--- src/rtl/word_serializer.sv ---
// Word-to-chunk serializer: captures a DATA_W-bit word over valid/ready and
// streams it out as DATA_W/CHUNK_W chunks, MSB-first or LSB-first.
module word_serializer #(
    parameter int DATA_W    = 32,
    parameter int CHUNK_W   = 8,
    parameter int IDX_W     = 2,
    parameter bit MSB_FIRST = 1'b1
) (
    input  logic               clk,
    input  logic               reset,
    input  logic               in_valid,
    output logic               in_ready,
    input  logic [DATA_W-1:0]  in_data,
    output logic               out_valid,
    input  logic               out_ready,
    output logic [CHUNK_W-1:0] out_data,
    output logic [IDX_W-1:0]   out_idx,
    output logic               out_last,
    output logic               busy
);

    localparam int NCHUNK = DATA_W / CHUNK_W;

    typedef enum logic [0:0] {
        IDLE = 1'b0,
        SEND = 1'b1
    } state_t;

    state_t             state_q, state_d;
    logic [DATA_W-1:0]  word_q, word_d;
    logic [IDX_W-1:0]   idx_q, idx_d;

    logic [CHUNK_W-1:0] chunks [NCHUNK];
    logic [CHUNK_W-1:0] chunk_sel;
    logic               sending;
    logic               is_last;
    logic               take_word;

    // Chunk k is the k-th chunk on the wire, whichever end it comes from.
    for (genvar g = 0; g < NCHUNK; g++) begin : g_chunk
        if (MSB_FIRST) begin : g_msb
            assign chunks[g] = word_q[DATA_W-1-g*CHUNK_W -: CHUNK_W];
        end else begin : g_lsb
            assign chunks[g] = word_q[g*CHUNK_W +: CHUNK_W];
        end
    end

    always_comb begin
        chunk_sel = '0;
        for (int i = 0; i < NCHUNK; i++) begin
            if (idx_q == IDX_W'(i)) begin
                chunk_sel = chunks[i];
            end
        end
    end

    assign sending   = (state_q == SEND);
    assign is_last   = (idx_q == IDX_W'(NCHUNK - 1));
    // The last chunk leaving frees the register in the same cycle.
    assign in_ready  = !reset && (!sending || (is_last && out_ready));
    assign take_word = in_valid && in_ready;

    assign out_valid = sending && !reset;
    assign out_data  = out_valid ? chunk_sel : '0;
    assign out_idx   = out_valid ? idx_q : '0;
    assign out_last  = out_valid && is_last;
    assign busy      = sending;

    always_comb begin
        state_d = state_q;
        word_d  = word_q;
        idx_d   = idx_q;
        case (state_q)
            IDLE: begin
                if (take_word) begin
                    word_d  = in_data;
                    idx_d   = '0;
                    state_d = SEND;
                end
            end
            SEND: begin
                if (out_ready) begin
                    if (!is_last) begin
                        idx_d = idx_q + IDX_W'(1);
                    end else if (take_word) begin
                        word_d = in_data;
                        idx_d  = '0;
                    end else begin
                        idx_d   = '0;
                        state_d = IDLE;
                    end
                end
            end
            default: begin
                state_d = IDLE;
                idx_d   = '0;
            end
        endcase
    end

    always_ff @(posedge clk) begin
        if (reset) begin
            state_q <= IDLE;
            word_q  <= '0;
            idx_q   <= '0;
        end else begin
            state_q <= state_d;
            word_q  <= word_d;
            idx_q   <= idx_d;
        end
    end

endmodule

--- config.mk ---
export PLATFORM = asap7
export DESIGN_NAME = word_serializer
export DESIGN_NICKNAME = d
export VERILOG_FILES = /design/src/rtl/word_serializer.sv
export SDC_FILE = /design/constraint.sdc
export NUM_CORES = 1
export LEC_CHECK = 0
export BUFFER_PORTS_ARGS = -buffer_cell BUFx3_ASAP7_75t_R
export CORE_MARGIN = 2.5
export CORE_UTILIZATION = 43
export CORNER = TC
export DETAILED_ROUTE_END_ITERATION = 7
export PLACE_DENSITY = 0.68
export SLEW_MARGIN = 5
export SYNTH_ARGS = -nofsm -noshare
export SYNTH_HDL_FRONTEND = slang
export SYNTH_SLANG_ARGS = --single-unit
--- constraint.sdc ---
# times in ps, capacitances in fF
create_clock -name clk -period 470 [get_ports clk]
set_clock_uncertainty 10 [all_clocks]
set_input_delay 94 -clock clk [delete_from_list [all_inputs] [get_ports clk]]
set_output_delay 94 -clock clk [all_outputs]
set_load 2 [all_outputs]
==> results of run 1 <==
[synthesized netlist by cell type]
master,number,share of area [%]
BUFx6f,3,1.9
OR2x2,1,0.38
OA21x2,10,4.4
NOR2x1,3,1.1
OA211x2,16,8.1
BUFx2,11,3.5
AND3x1,1,0.38
AO32x2,1,0.57
INVx1,38,7.2
OR3x1,3,1.1
AOI21x1,1,0.51
BUFx4f,1,0.51
AO32x1,32,16
BUFx3,2,0.76
OR4x2,1,0.51
INVx2,2,0.51
AO21x1,2,0.76
NAND2x1,17,6.5
DFFHQNx1,35,44
AO21x2,1,0.44
AND2x2,1,0.38
[stage by stage]
stage	cell area [sq um]	util, %	setup WS, ps
floorplan	23.1	-	175
global placement	27.5	54.1	143
detailed placement	27.5	54.1	143
CTS	28.2	55.5	79.6
global route	28.2	55.5	68.7
finish	28.2	55.5	81.5
[state kept, by name, indices dropped and copies added (netlist names)]
| signal | flops |
|---|---|
| idx_q | 2 |
| busy | 1 |
| chunks | 32 |
[worst max-delay path: stages (launching register included)]
cell and delay [ps]:
DFFHQNx1 88, INVx1 46, OA211x2 53, OA21x2 24
BUFx3 20
[path summary, 6_finish.rpt]
kind / end / cells past startpoint
setup reg to reg: chunks[31] / 4
hold / removal: idx_q[1] / 2
hold reg to reg: chunks[21] / 2
setup / recovery: out_data[6] / 4
[per-layer routing]
metal	up-vias	share of wire [%]	wire length, microns	GRT usage [%]
M2	904	35	186	7.91
M1	721	-	-	-
M4	29	13	69	3.08
M5	0	9.1	48	2.55
M7	-	0	0	0
M6	0	0	0	0
M3	108	43	226	7.23
[logic make-up (layout without fill, tap and decap cells)]
group / after synthesis / after routing
simple gates: 27 / 27
compound gates: 63 / 63
buf+inv: 57 / 99
flops: 35 / 35
[cell type report]
type | count | area (sq um)
Fill cell | 282 | 22.6
Tap cell | 52 | 1.52
Clock buffer | 8 | 0.714
Multi-Input combinational cell | 90 | 9.54
Sequential cell | 35 | 10.2
Inverter | 40 | 1.78
Timing Repair Buffer | 51 | 4.46
[power groups by stage]
stage / logic (mW) / registers [mW] / clock network, mW
after floorplan: 0.0236 / 0.101 / 0
after global placement: 0.0311 / 0.102 / 0
after detailed placement: 0.0312 / 0.102 / 0
after CTS: 0.0313 / 0.0980 / 0.0528
after global routing: 0.0328 / 0.0982 / 0.0555
final: 0.0311 / 0.0980 / 0.0517
==> results.tsv, run 1 <==
stage	metric	value	unit
run_status	outcome	finished clean	
sta	Final Cycle Share	82.7	%
critical_path	Reg2Reg Setup Slack	184	ps
finish	most frequent cells in the layout	51 x BUFx3, 38 x INVx1, 35 x DFFHQNx1	
power_and_ir_drop	Clock power frac	28.6	%
synth	XOR/XNOR share of the synthesized area	0	%
sta	Tightest Pin Transition	120	ps
power_and_ir_drop	Pint	0.135	mW
grt	grt total ovfl	0	
routing	Routed WL	530	microns
critical_path	reg2reg start	idx_q[0]	
power_and_ir_drop	total power	0.181	mW
grt	largest net degree at the start of global routing	40	
power_and_ir_drop	LEAKAGE	25.2	nW
finish	# diodes	0	
min_path	Worst Hold Class	primary input to register	
clocking	CTS tree	built	
routing	drt wl/cell	1.92	microns
finish	Syn-to-layout area delta	22.4	%
grt	first-pass GRT wire length	803	microns
critical_path	worst setup path start	idx_q[1]	
routing	via count	1762	
routing	post-route ant nets	0	
critical_path	Worst Setup End Kind	primary output	
routing	routed vias/inst	6.38	
sta	Slew HR	62.6	%
synth	combinational family with the most area after synthesis	compound AO/OA/AOI/OAI gates	
floorplanning	Die Span X	12.3	microns
finish	share of cells above drive strength 1	41.1	%
clocking	CTS buffer count	5	
floorplanning	# rows	26	
grt	vias in the first global route	1637	
sta	RSZ-0062 raised after global routing	false	
floorplanning	full die area	152	sq um
clocking	CTS resizes	0	
power_and_ir_drop	Comb power frac	17.2	%
power_and_ir_drop	Psw	0.0454	mW
synth	Ys Warns	1	
finish	most frequent standard cell in the layout excluding fill and tap cells	BUFx3	
critical_path	Critical Path Fanout Max	12	
sta	setup violators final	0	
routing	Remaining DRCs	0	
finish	fin cells	276	
routing	First DRT Iteration DRCs	50	
clocking	hold_buf cts	0	
floorplanning	initial core utilization	45.4	%
clocking	Worst-Skew Late Latency	51	ps
finish	Layout Nets	259	
clocking	clk slew on worst S/H paths	31	ps
synth	synthesized area per cell	0.127	sq um
floorplanning	Die H	12.3	microns
sta	setup tns final	0	ps
clocking	clk sinks	35	
routing	DRT Pass-1 Iters	4	
critical_path	Crit Path Category	register to primary output	
synth	synth unique cells	21	
synth	area fraction in compound gates after synthesis	31.0	%
synth	Adder-Cell Fraction of Synth Area	0	%
synth	Synth Cell Area	23.1	sq um
synth	post-synthesis sequential area ratio	44.3	%
critical_path	Startpoint Class	register	
clocking	root buf cell	BUFx2	
critical_path	worst path arrival time	285	ps
floorplanning	# IOs	50	
run	MaxCap Viol Count	0	
grt	GRT Util Overall	4.18	%
synth	Seq cells post-synth	35	
power_and_ir_drop	Reg power frac	54.2	%
sta	Final Hold Vio Count	0	
placed_design	Placed Instances	268	
clocking	clk buf depth	2	
critical_path	WP data required	366	ps
power_and_ir_drop	Max VDD drop	1540	uV
placed_design	I/O Buffers	49	
synth	post-synthesis simple-gate area fraction	10.4	%
power_and_ir_drop	switching share of total power	25.1	%
sta	maximum clock frequency	2.57	GHz
clocking	H-tree Lvls	2	
floorplanning	core area	50.8	sq um
power_and_ir_drop	P per Cell Area	6410	nW/um^2
synth	Syn Nets	218	
clocking	Setup Buffers After CTS	0	
sta	Max Slew Vio Count	0	
placed_design	routability cong.	0.532	
min_path	Hold Startpoint	reset	
placed_design	DP Wirelength	379	microns
synth	Mapped Cells	182	
sta	Final min period	389	ps
sta	final hold slack	48.5	ps
(Power assumes the default switching activity.)
==> run 2: changes to the inputs <==
--- a/config.mk
+++ b/config.mk
@@ -10,7 +10,7 @@
 export CORE_UTILIZATION = 43
 export CORNER = TC
 export DETAILED_ROUTE_END_ITERATION = 7
-export PLACE_DENSITY = 0.68
+export PLACE_DENSITY = 0.71
 export SLEW_MARGIN = 5
 export SYNTH_ARGS = -nofsm -noshare
 export SYNTH_HDL_FRONTEND = slang
==> constraint.sdc (replaced) <==
# times in ps, capacitances in fF
create_clock -name clk -period 340 [get_ports clk]
set_clock_uncertainty 10 [all_clocks]
set_input_delay 68 -clock clk [delete_from_list [all_inputs] [get_ports clk]]
set_output_delay 68 -clock clk [all_outputs]
set_load 2 [all_outputs]
==> run 2 against run 1 <==
Die area stayed put. Clock power up 38%. Routed wire length fell by 1.9%. Register-to-register slack got worse by 120 ps. Critical path type unchanged. Largest power group unchanged.
==> results.tsv, run 2 (synthesis results as in run 1) <==
stage	metric	value	unit
run_status	outcome	finished clean	
floorplanning	core area	50.8	sq um
floorplanning	Die Span X	12.3	microns
routing	routed vias/inst	6.29	
min_path	Hold EP	idx_q[1]	
floorplanning	# rows	26	
floorplanning	# IOs	50	
critical_path	FF-to-FF path depth	3	
routing	Routed WL	520	microns
finish	Layout Nets	261	
sta	RSZ-0062 raised after global routing	false	
clocking	CTS tree	built	
sta	Final min period	322	ps
critical_path	reg2reg start	busy	
placed_design	DP Wirelength	396	microns
sta	setup tns final	0	ps
sta	Final Hold Vio Count	0	
critical_path	Critical Path Fanout Max	29	
sta	worst setup margin	17.9	ps
grt	first-pass GRT wire length	801	microns
power_and_ir_drop	P per Cell Area	8800	nW/um^2
grt	largest net degree at the start of global routing	36	
routing	First DRT Iteration DRCs	37	
placed_design	pre-CTS setup slack	60.9	ps
sta	maximum clock frequency	3.10	GHz
critical_path	worst path arrival time	244	ps
critical_path	crit path cell chain	BUFx6f > NAND2x1 > OA211x2 > OA21x2 > BUFx3	
grt	vias in the first global route	1646	
clocking	H-tree Lvls	2	
critical_path	Slowest cell on crit path	DFFHQNx1	
placed_design	routability cong.	0.545	
floorplanning	full die area	152	sq um
min_path	Hold Startpoint	reset	
critical_path	Startpoint Class	register	
sta	Final Cycle Share	94.7	%
clocking	Worst-Skew Late Latency	51	ps
min_path	Worst Hold Class	primary input to register	
routing	drt wl/cell	1.87	microns
critical_path	Worst path max stage delay	62	ps
critical_path	Worst Setup End Kind	primary output	
critical_path	worst r2r dst	chunks[31]	
power_and_ir_drop	Max VDD drop	2060	uV
finish	Largest register FFs	32	
critical_path	Crit Path Category	register to primary output	
power_and_ir_drop	LEAKAGE	25.8	nW
clocking	root buf cell	BUFx2	
routing	post-route ant nets	0	
run	MaxCap Viol Count	0	
clocking	clk buf depth	2	
routing	DRT Pass-1 Iters	3	
grt	grt total ovfl	0	
min_path	Hold Path Stages	2	
floorplanning	Die H	12.3	microns
sta	setup violators final	0	
placed_design	I/O Buffers	49	
routing	Remaining DRCs	0	
finish	share of cells above drive strength 1	41.6	%
sta	Slew HR	70.6	%
finish	Final Util	56.0	%
clocking	clk sinks	35	
finish	filler instances	286	
finish	# diodes	0	
critical_path	Reg2Reg Setup Slack	69	ps
power_and_ir_drop	total power	0.250	mW
finish	most frequent cells in the layout	52 x BUFx3, 38 x INVx1, 35 x DFFHQNx1	
critical_path	WP data required	262	ps
finish	final instance area	28.4	sq um
routing	via count	1748	
clocking	clk slew on worst S/H paths	31	ps
sta	Tightest Pin Transition	94.2	ps
floorplanning	initial core utilization	45.4	%
finish	most frequent standard cell in the layout excluding fill and tap cells	BUFx3	
clocking	CTS buffer count	5	
finish	Syn-to-layout area delta	23.4	%
grt	GRT Util Overall	4.14	%
placed_design	Placed Area	27.7	sq um
sta	Max Slew Vio Count	0	
-- run 2: report_power, final --
group | internal [mW] | total (mW) | switching (mW)
Clock | 0.0330 | 0.0715 | 0.0385
Combinational | 0.0232 | 0.0432 | 0.0199
Sequential | 0.131 | 0.136 | 0.00434
Total | 0.187 | 0.250 | 0.0628
-- run 2: how the worst max path moves through the flow --
stage	start	end	slack, ps
floorplan	idx_q[0]	out_data[0]	76
global placement	reset	chunks[31]	62
detailed placement	reset	chunks[31]	61
CTS	idx_q[0]	out_data[0]	1
global route	idx_q[0]	out_data[4]	4
finish	idx_q[0]	out_data[6]	18
-- run 2: worst max-delay path: cells and delay by family, from the launching register on --
family | cells | cell delay (ps)
flip-flops | 1 | 62
AO/OA/AOI/OAI | 2 | 61
buffers and inverters | 2 | 56
AND/OR/NAND/NOR | 1 | 12
-- run 2: area by class of cell --
| cell class | count | area (sq um) | area share, % |
|---|---|---|---|
| inverters | 40 | 1.78 | 6.25 |
| well taps | 52 | 1.52 | 5.33 |
| clock buffers | 8 | 0.714 | 2.51 |
| flip-flops and latches | 35 | 10.2 | 35.9 |
| repair buffers | 53 | 4.69 | 16.5 |
| multi-input cells | 90 | 9.54 | 33.5 |
-- run 2: repair_timing --
action / 4_1_cts / 5_1_grt
setup buffers: 0 / 0
hold endpoints to repair: 0 / 0
hold buffers: 0 / 0
endpoints found under the setup margin: 0 / 6
gates resized for setup: 0 / 4
-- run 2: layer usage --
| layer | vias up | routed length [microns] | GRT usage (%) |
|---|---|---|---|
| M7 | - | 0 | 0 |
| M6 | 0 | 0 | 0 |
| M5 | 0 | 45 | 2.31 |
| M4 | 32 | 56 | 2.53 |
| M3 | 90 | 220 | 7.33 |
| M2 | 901 | 198 | 8.33 |
| M1 | 725 | - | - |
-- run 2: through the flow --
step	hold slack (ps)	instances
final	20.6	278
after global routing	17.8	278
after CTS	20.0	278
after detailed placement	53.6	270
after global placement	52.8	270
after floorplan	52.1	182
==> run 3: changes to the inputs <==
--- a/config.mk
+++ b/config.mk
@@ -6,11 +6,12 @@
 export NUM_CORES = 1
 export LEC_CHECK = 0
 export BUFFER_PORTS_ARGS = -buffer_cell BUFx3_ASAP7_75t_R
+export CAP_MARGIN = 30
 export CORE_MARGIN = 2.5
 export CORE_UTILIZATION = 43
 export CORNER = TC
 export DETAILED_ROUTE_END_ITERATION = 7
-export PLACE_DENSITY = 0.71
+export PLACE_DENSITY = 0.68
 export SLEW_MARGIN = 5
 export SYNTH_ARGS = -nofsm -noshare
 export SYNTH_HDL_FRONTEND = slang
==> constraint.sdc (replaced) <==
# times in ps, capacitances in fF
create_clock -name clk -period 370 [get_ports clk]
set_clock_uncertainty 10 [all_clocks]
set_input_delay 74 -clock clk [delete_from_list [all_inputs] [get_ports clk]]
set_output_delay 74 -clock clk [all_outputs]
set_load 2 [all_outputs]
==> run 3 against run 2 <==
Global-route usage rose by 0.18 points. Routed wire length increased by 1.9%. Highest routed layer unchanged. Largest power group unchanged. Power fell by 9.7%. Cell count did not move.
==> results.tsv, run 3 (synthesis results as in run 1) <==
stage	metric	value	unit
min_path	Hold EP	idx_q[1]	
grt	grt total ovfl	0	
critical_path	Worst path max stage delay	60	ps
clocking	clk sinks	35	
floorplanning	# IOs	50	
critical_path	Slowest cell on crit path	DFFHQNx1	
floorplanning	initial core utilization	45.4	%
finish	Final Util	55.8	%
floorplanning	full die area	152	sq um
placed_design	I/O Buffers	49	
grt	GRT Util Overall	4.32	%
grt	most used routing layer	M2	
routing	post-route ant nets	0	
finish	most frequent standard cell in the layout excluding fill and tap cells	BUFx3	
power_and_ir_drop	Max VDD drop	2190	uV
sta	RSZ-0062 raised after global routing	false	
finish	filler instances	291	
sta	setup tns final	0	ps
clocking	clk buf depth	2	
grt	M3 Resource Use GR	7.57	%
clocking	Setup Buffers After CTS	0	
critical_path	Startpoint Class	register	
floorplanning	Die H	12.3	microns
routing	First DRT Iteration DRCs	73	
finish	Syn-to-layout area delta	23.0	%
sta	maximum clock frequency	2.99	GHz
power_and_ir_drop	P per Cell Area	7970	nW/um^2
run_status	outcome	finished clean	
power_and_ir_drop	Reg power frac	55.0	%
finish	most frequent cells in the layout	53 x BUFx3, 38 x INVx1, 35 x DFFHQNx1	
grt	M2 Track Usage GR	8.53	%
sta	Tightest Pin Transition	95.9	ps
grt	M4 usage in global routing	2.92	%
clocking	CTS tree	built	
run	MaxCap Viol Count	0	
power_and_ir_drop	Comb power frac	17.6	%
routing	Routed WL	530	microns
critical_path	Critical Path Fanout Max	20	
grt	vias in the first global route	1676	
placed_design	routability cong.	0.530	
sta	worst setup margin	36.0	ps
power_and_ir_drop	Pint	0.168	mW
routing	drt wl/cell	1.91	microns
finish	# diodes	0	
power_and_ir_drop	Clock power frac	27.4	%
clocking	clk slew on worst S/H paths	31	ps
finish	Layout Nets	261	
critical_path	Reg2Reg Setup Slack	96	ps
min_path	Hold Path Stages	2	
routing	via count	1722	
power_and_ir_drop	Psw	0.0580	mW
floorplanning	Die Span X	12.3	microns
sta	Final Cycle Share	90.3	%
critical_path	reg2reg start	busy	
power_and_ir_drop	switching share of total power	25.7	%
finish	Largest register FFs	32	
clocking	Worst-Skew Late Latency	51	ps
floorplanning	core area	50.8	sq um
sta	Final Hold Vio Count	0	
min_path	Worst Hold Class	primary input to register	
grt	largest net degree at the start of global routing	36	
clocking	CTS resizes	0	
routing	DRT Pass-1 Iters	4	
sta	setup violators final	0	
power_and_ir_drop	LEAKAGE	25.5	nW
clocking	H-tree Lvls	2	
min_path	Hold Startpoint	reset	
sta	Max Slew Vio Count	0	
critical_path	WP data required	286	ps
critical_path	cell mode on critical path	BUFx3	
critical_path	Crit Path Category	register to primary output	
clocking	root buf cell	BUFx2	
clocking	CTS buffer count	5	
critical_path	FF-to-FF path depth	3	
critical_path	Worst Setup End Kind	primary output	
routing	Remaining DRCs	0	
routing	routed vias/inst	6.19	
clocking	hold_buf cts	0	
sta	Final min period	334	ps
placed_design	pre-CTS setup slack	81.4	ps
finish	share of cells above drive strength 1	41.6	%
placed_design	DP Wirelength	396	microns
sta	Slew HR	70.0	%
floorplanning	# rows	26	
critical_path	worst path arrival time	250	ps
critical_path	crit path cell chain	BUFx3 > NAND2x1 > OA211x2 > OA21x2 > BUFx3	
critical_path	worst r2r dst	chunks[31]	
grt	first-pass GRT wire length	827	microns
[run 3: layout make-up]
| class | count | area [sq um] | share of cell area (%) |
|---|---|---|---|
| flip-flops and latches | 35 | 10.2 | 36.0 |
| multi-input cells | 90 | 9.54 | 33.6 |
| repair buffers | 53 | 4.64 | 16.4 |
| inverters | 40 | 1.78 | 6.28 |
| well taps | 52 | 1.52 | 5.35 |
| clock buffers | 8 | 0.671 | 2.37 |
[run 3: metal layers]
layer / vias to the layer above / wire length (microns)
M7: - / 0
M6: 0 / 0
M5: 0 / 48
M4: 30 / 64
M3: 91 / 229
M2: 876 / 188
M1: 725 / -
[run 3: worst max-delay path: cells and delay by family (launching register included)]
kind	cells	cell delay, ps
buffers and inverters	2	61
and+or+nand+nor	1	13
AOI/OAI and AO/OA	2	61
DFF	1	60
[run 3: metrics by stage]
step           std cells  hold slack [ps]  cell area [sq um]  power (mW)
2_1_floorplan        182             52.1               23.1       0.158
5_1_grt              278             24.1               28.3       0.233
6_report             278             28.6               28.3       0.226
3_5_place_dp         270             53.5               27.7       0.169
4_1_cts              278             25.9               28.3       0.228
3_3_place_gp         270             52.9               27.7       0.169
[run 3: power by group through the flow]
stage / registers [mW] / logic [mW] / clock network (mW)
2_1_floorplan: 0.129 / 0.0300 / 0
3_3_place_gp: 0.129 / 0.0398 / 0
3_5_place_dp: 0.129 / 0.0399 / 0
4_1_cts: 0.124 / 0.0400 / 0.0632
5_1_grt: 0.125 / 0.0421 / 0.0661
6_report: 0.124 / 0.0397 / 0.0619
[run 3: worst max path at each step]
stage               slack [ps]      from  cells past startpoint          end
detailed placement          81     reset                      4   chunks[31]
finish                      36  idx_q[0]                      5  out_data[5]
global placement            82     reset                      4   chunks[31]
floorplan                  100  idx_q[0]                      4  out_data[0]
CTS                         35  idx_q[0]                      5  out_data[5]
global route                26  idx_q[0]                      5  out_data[7]
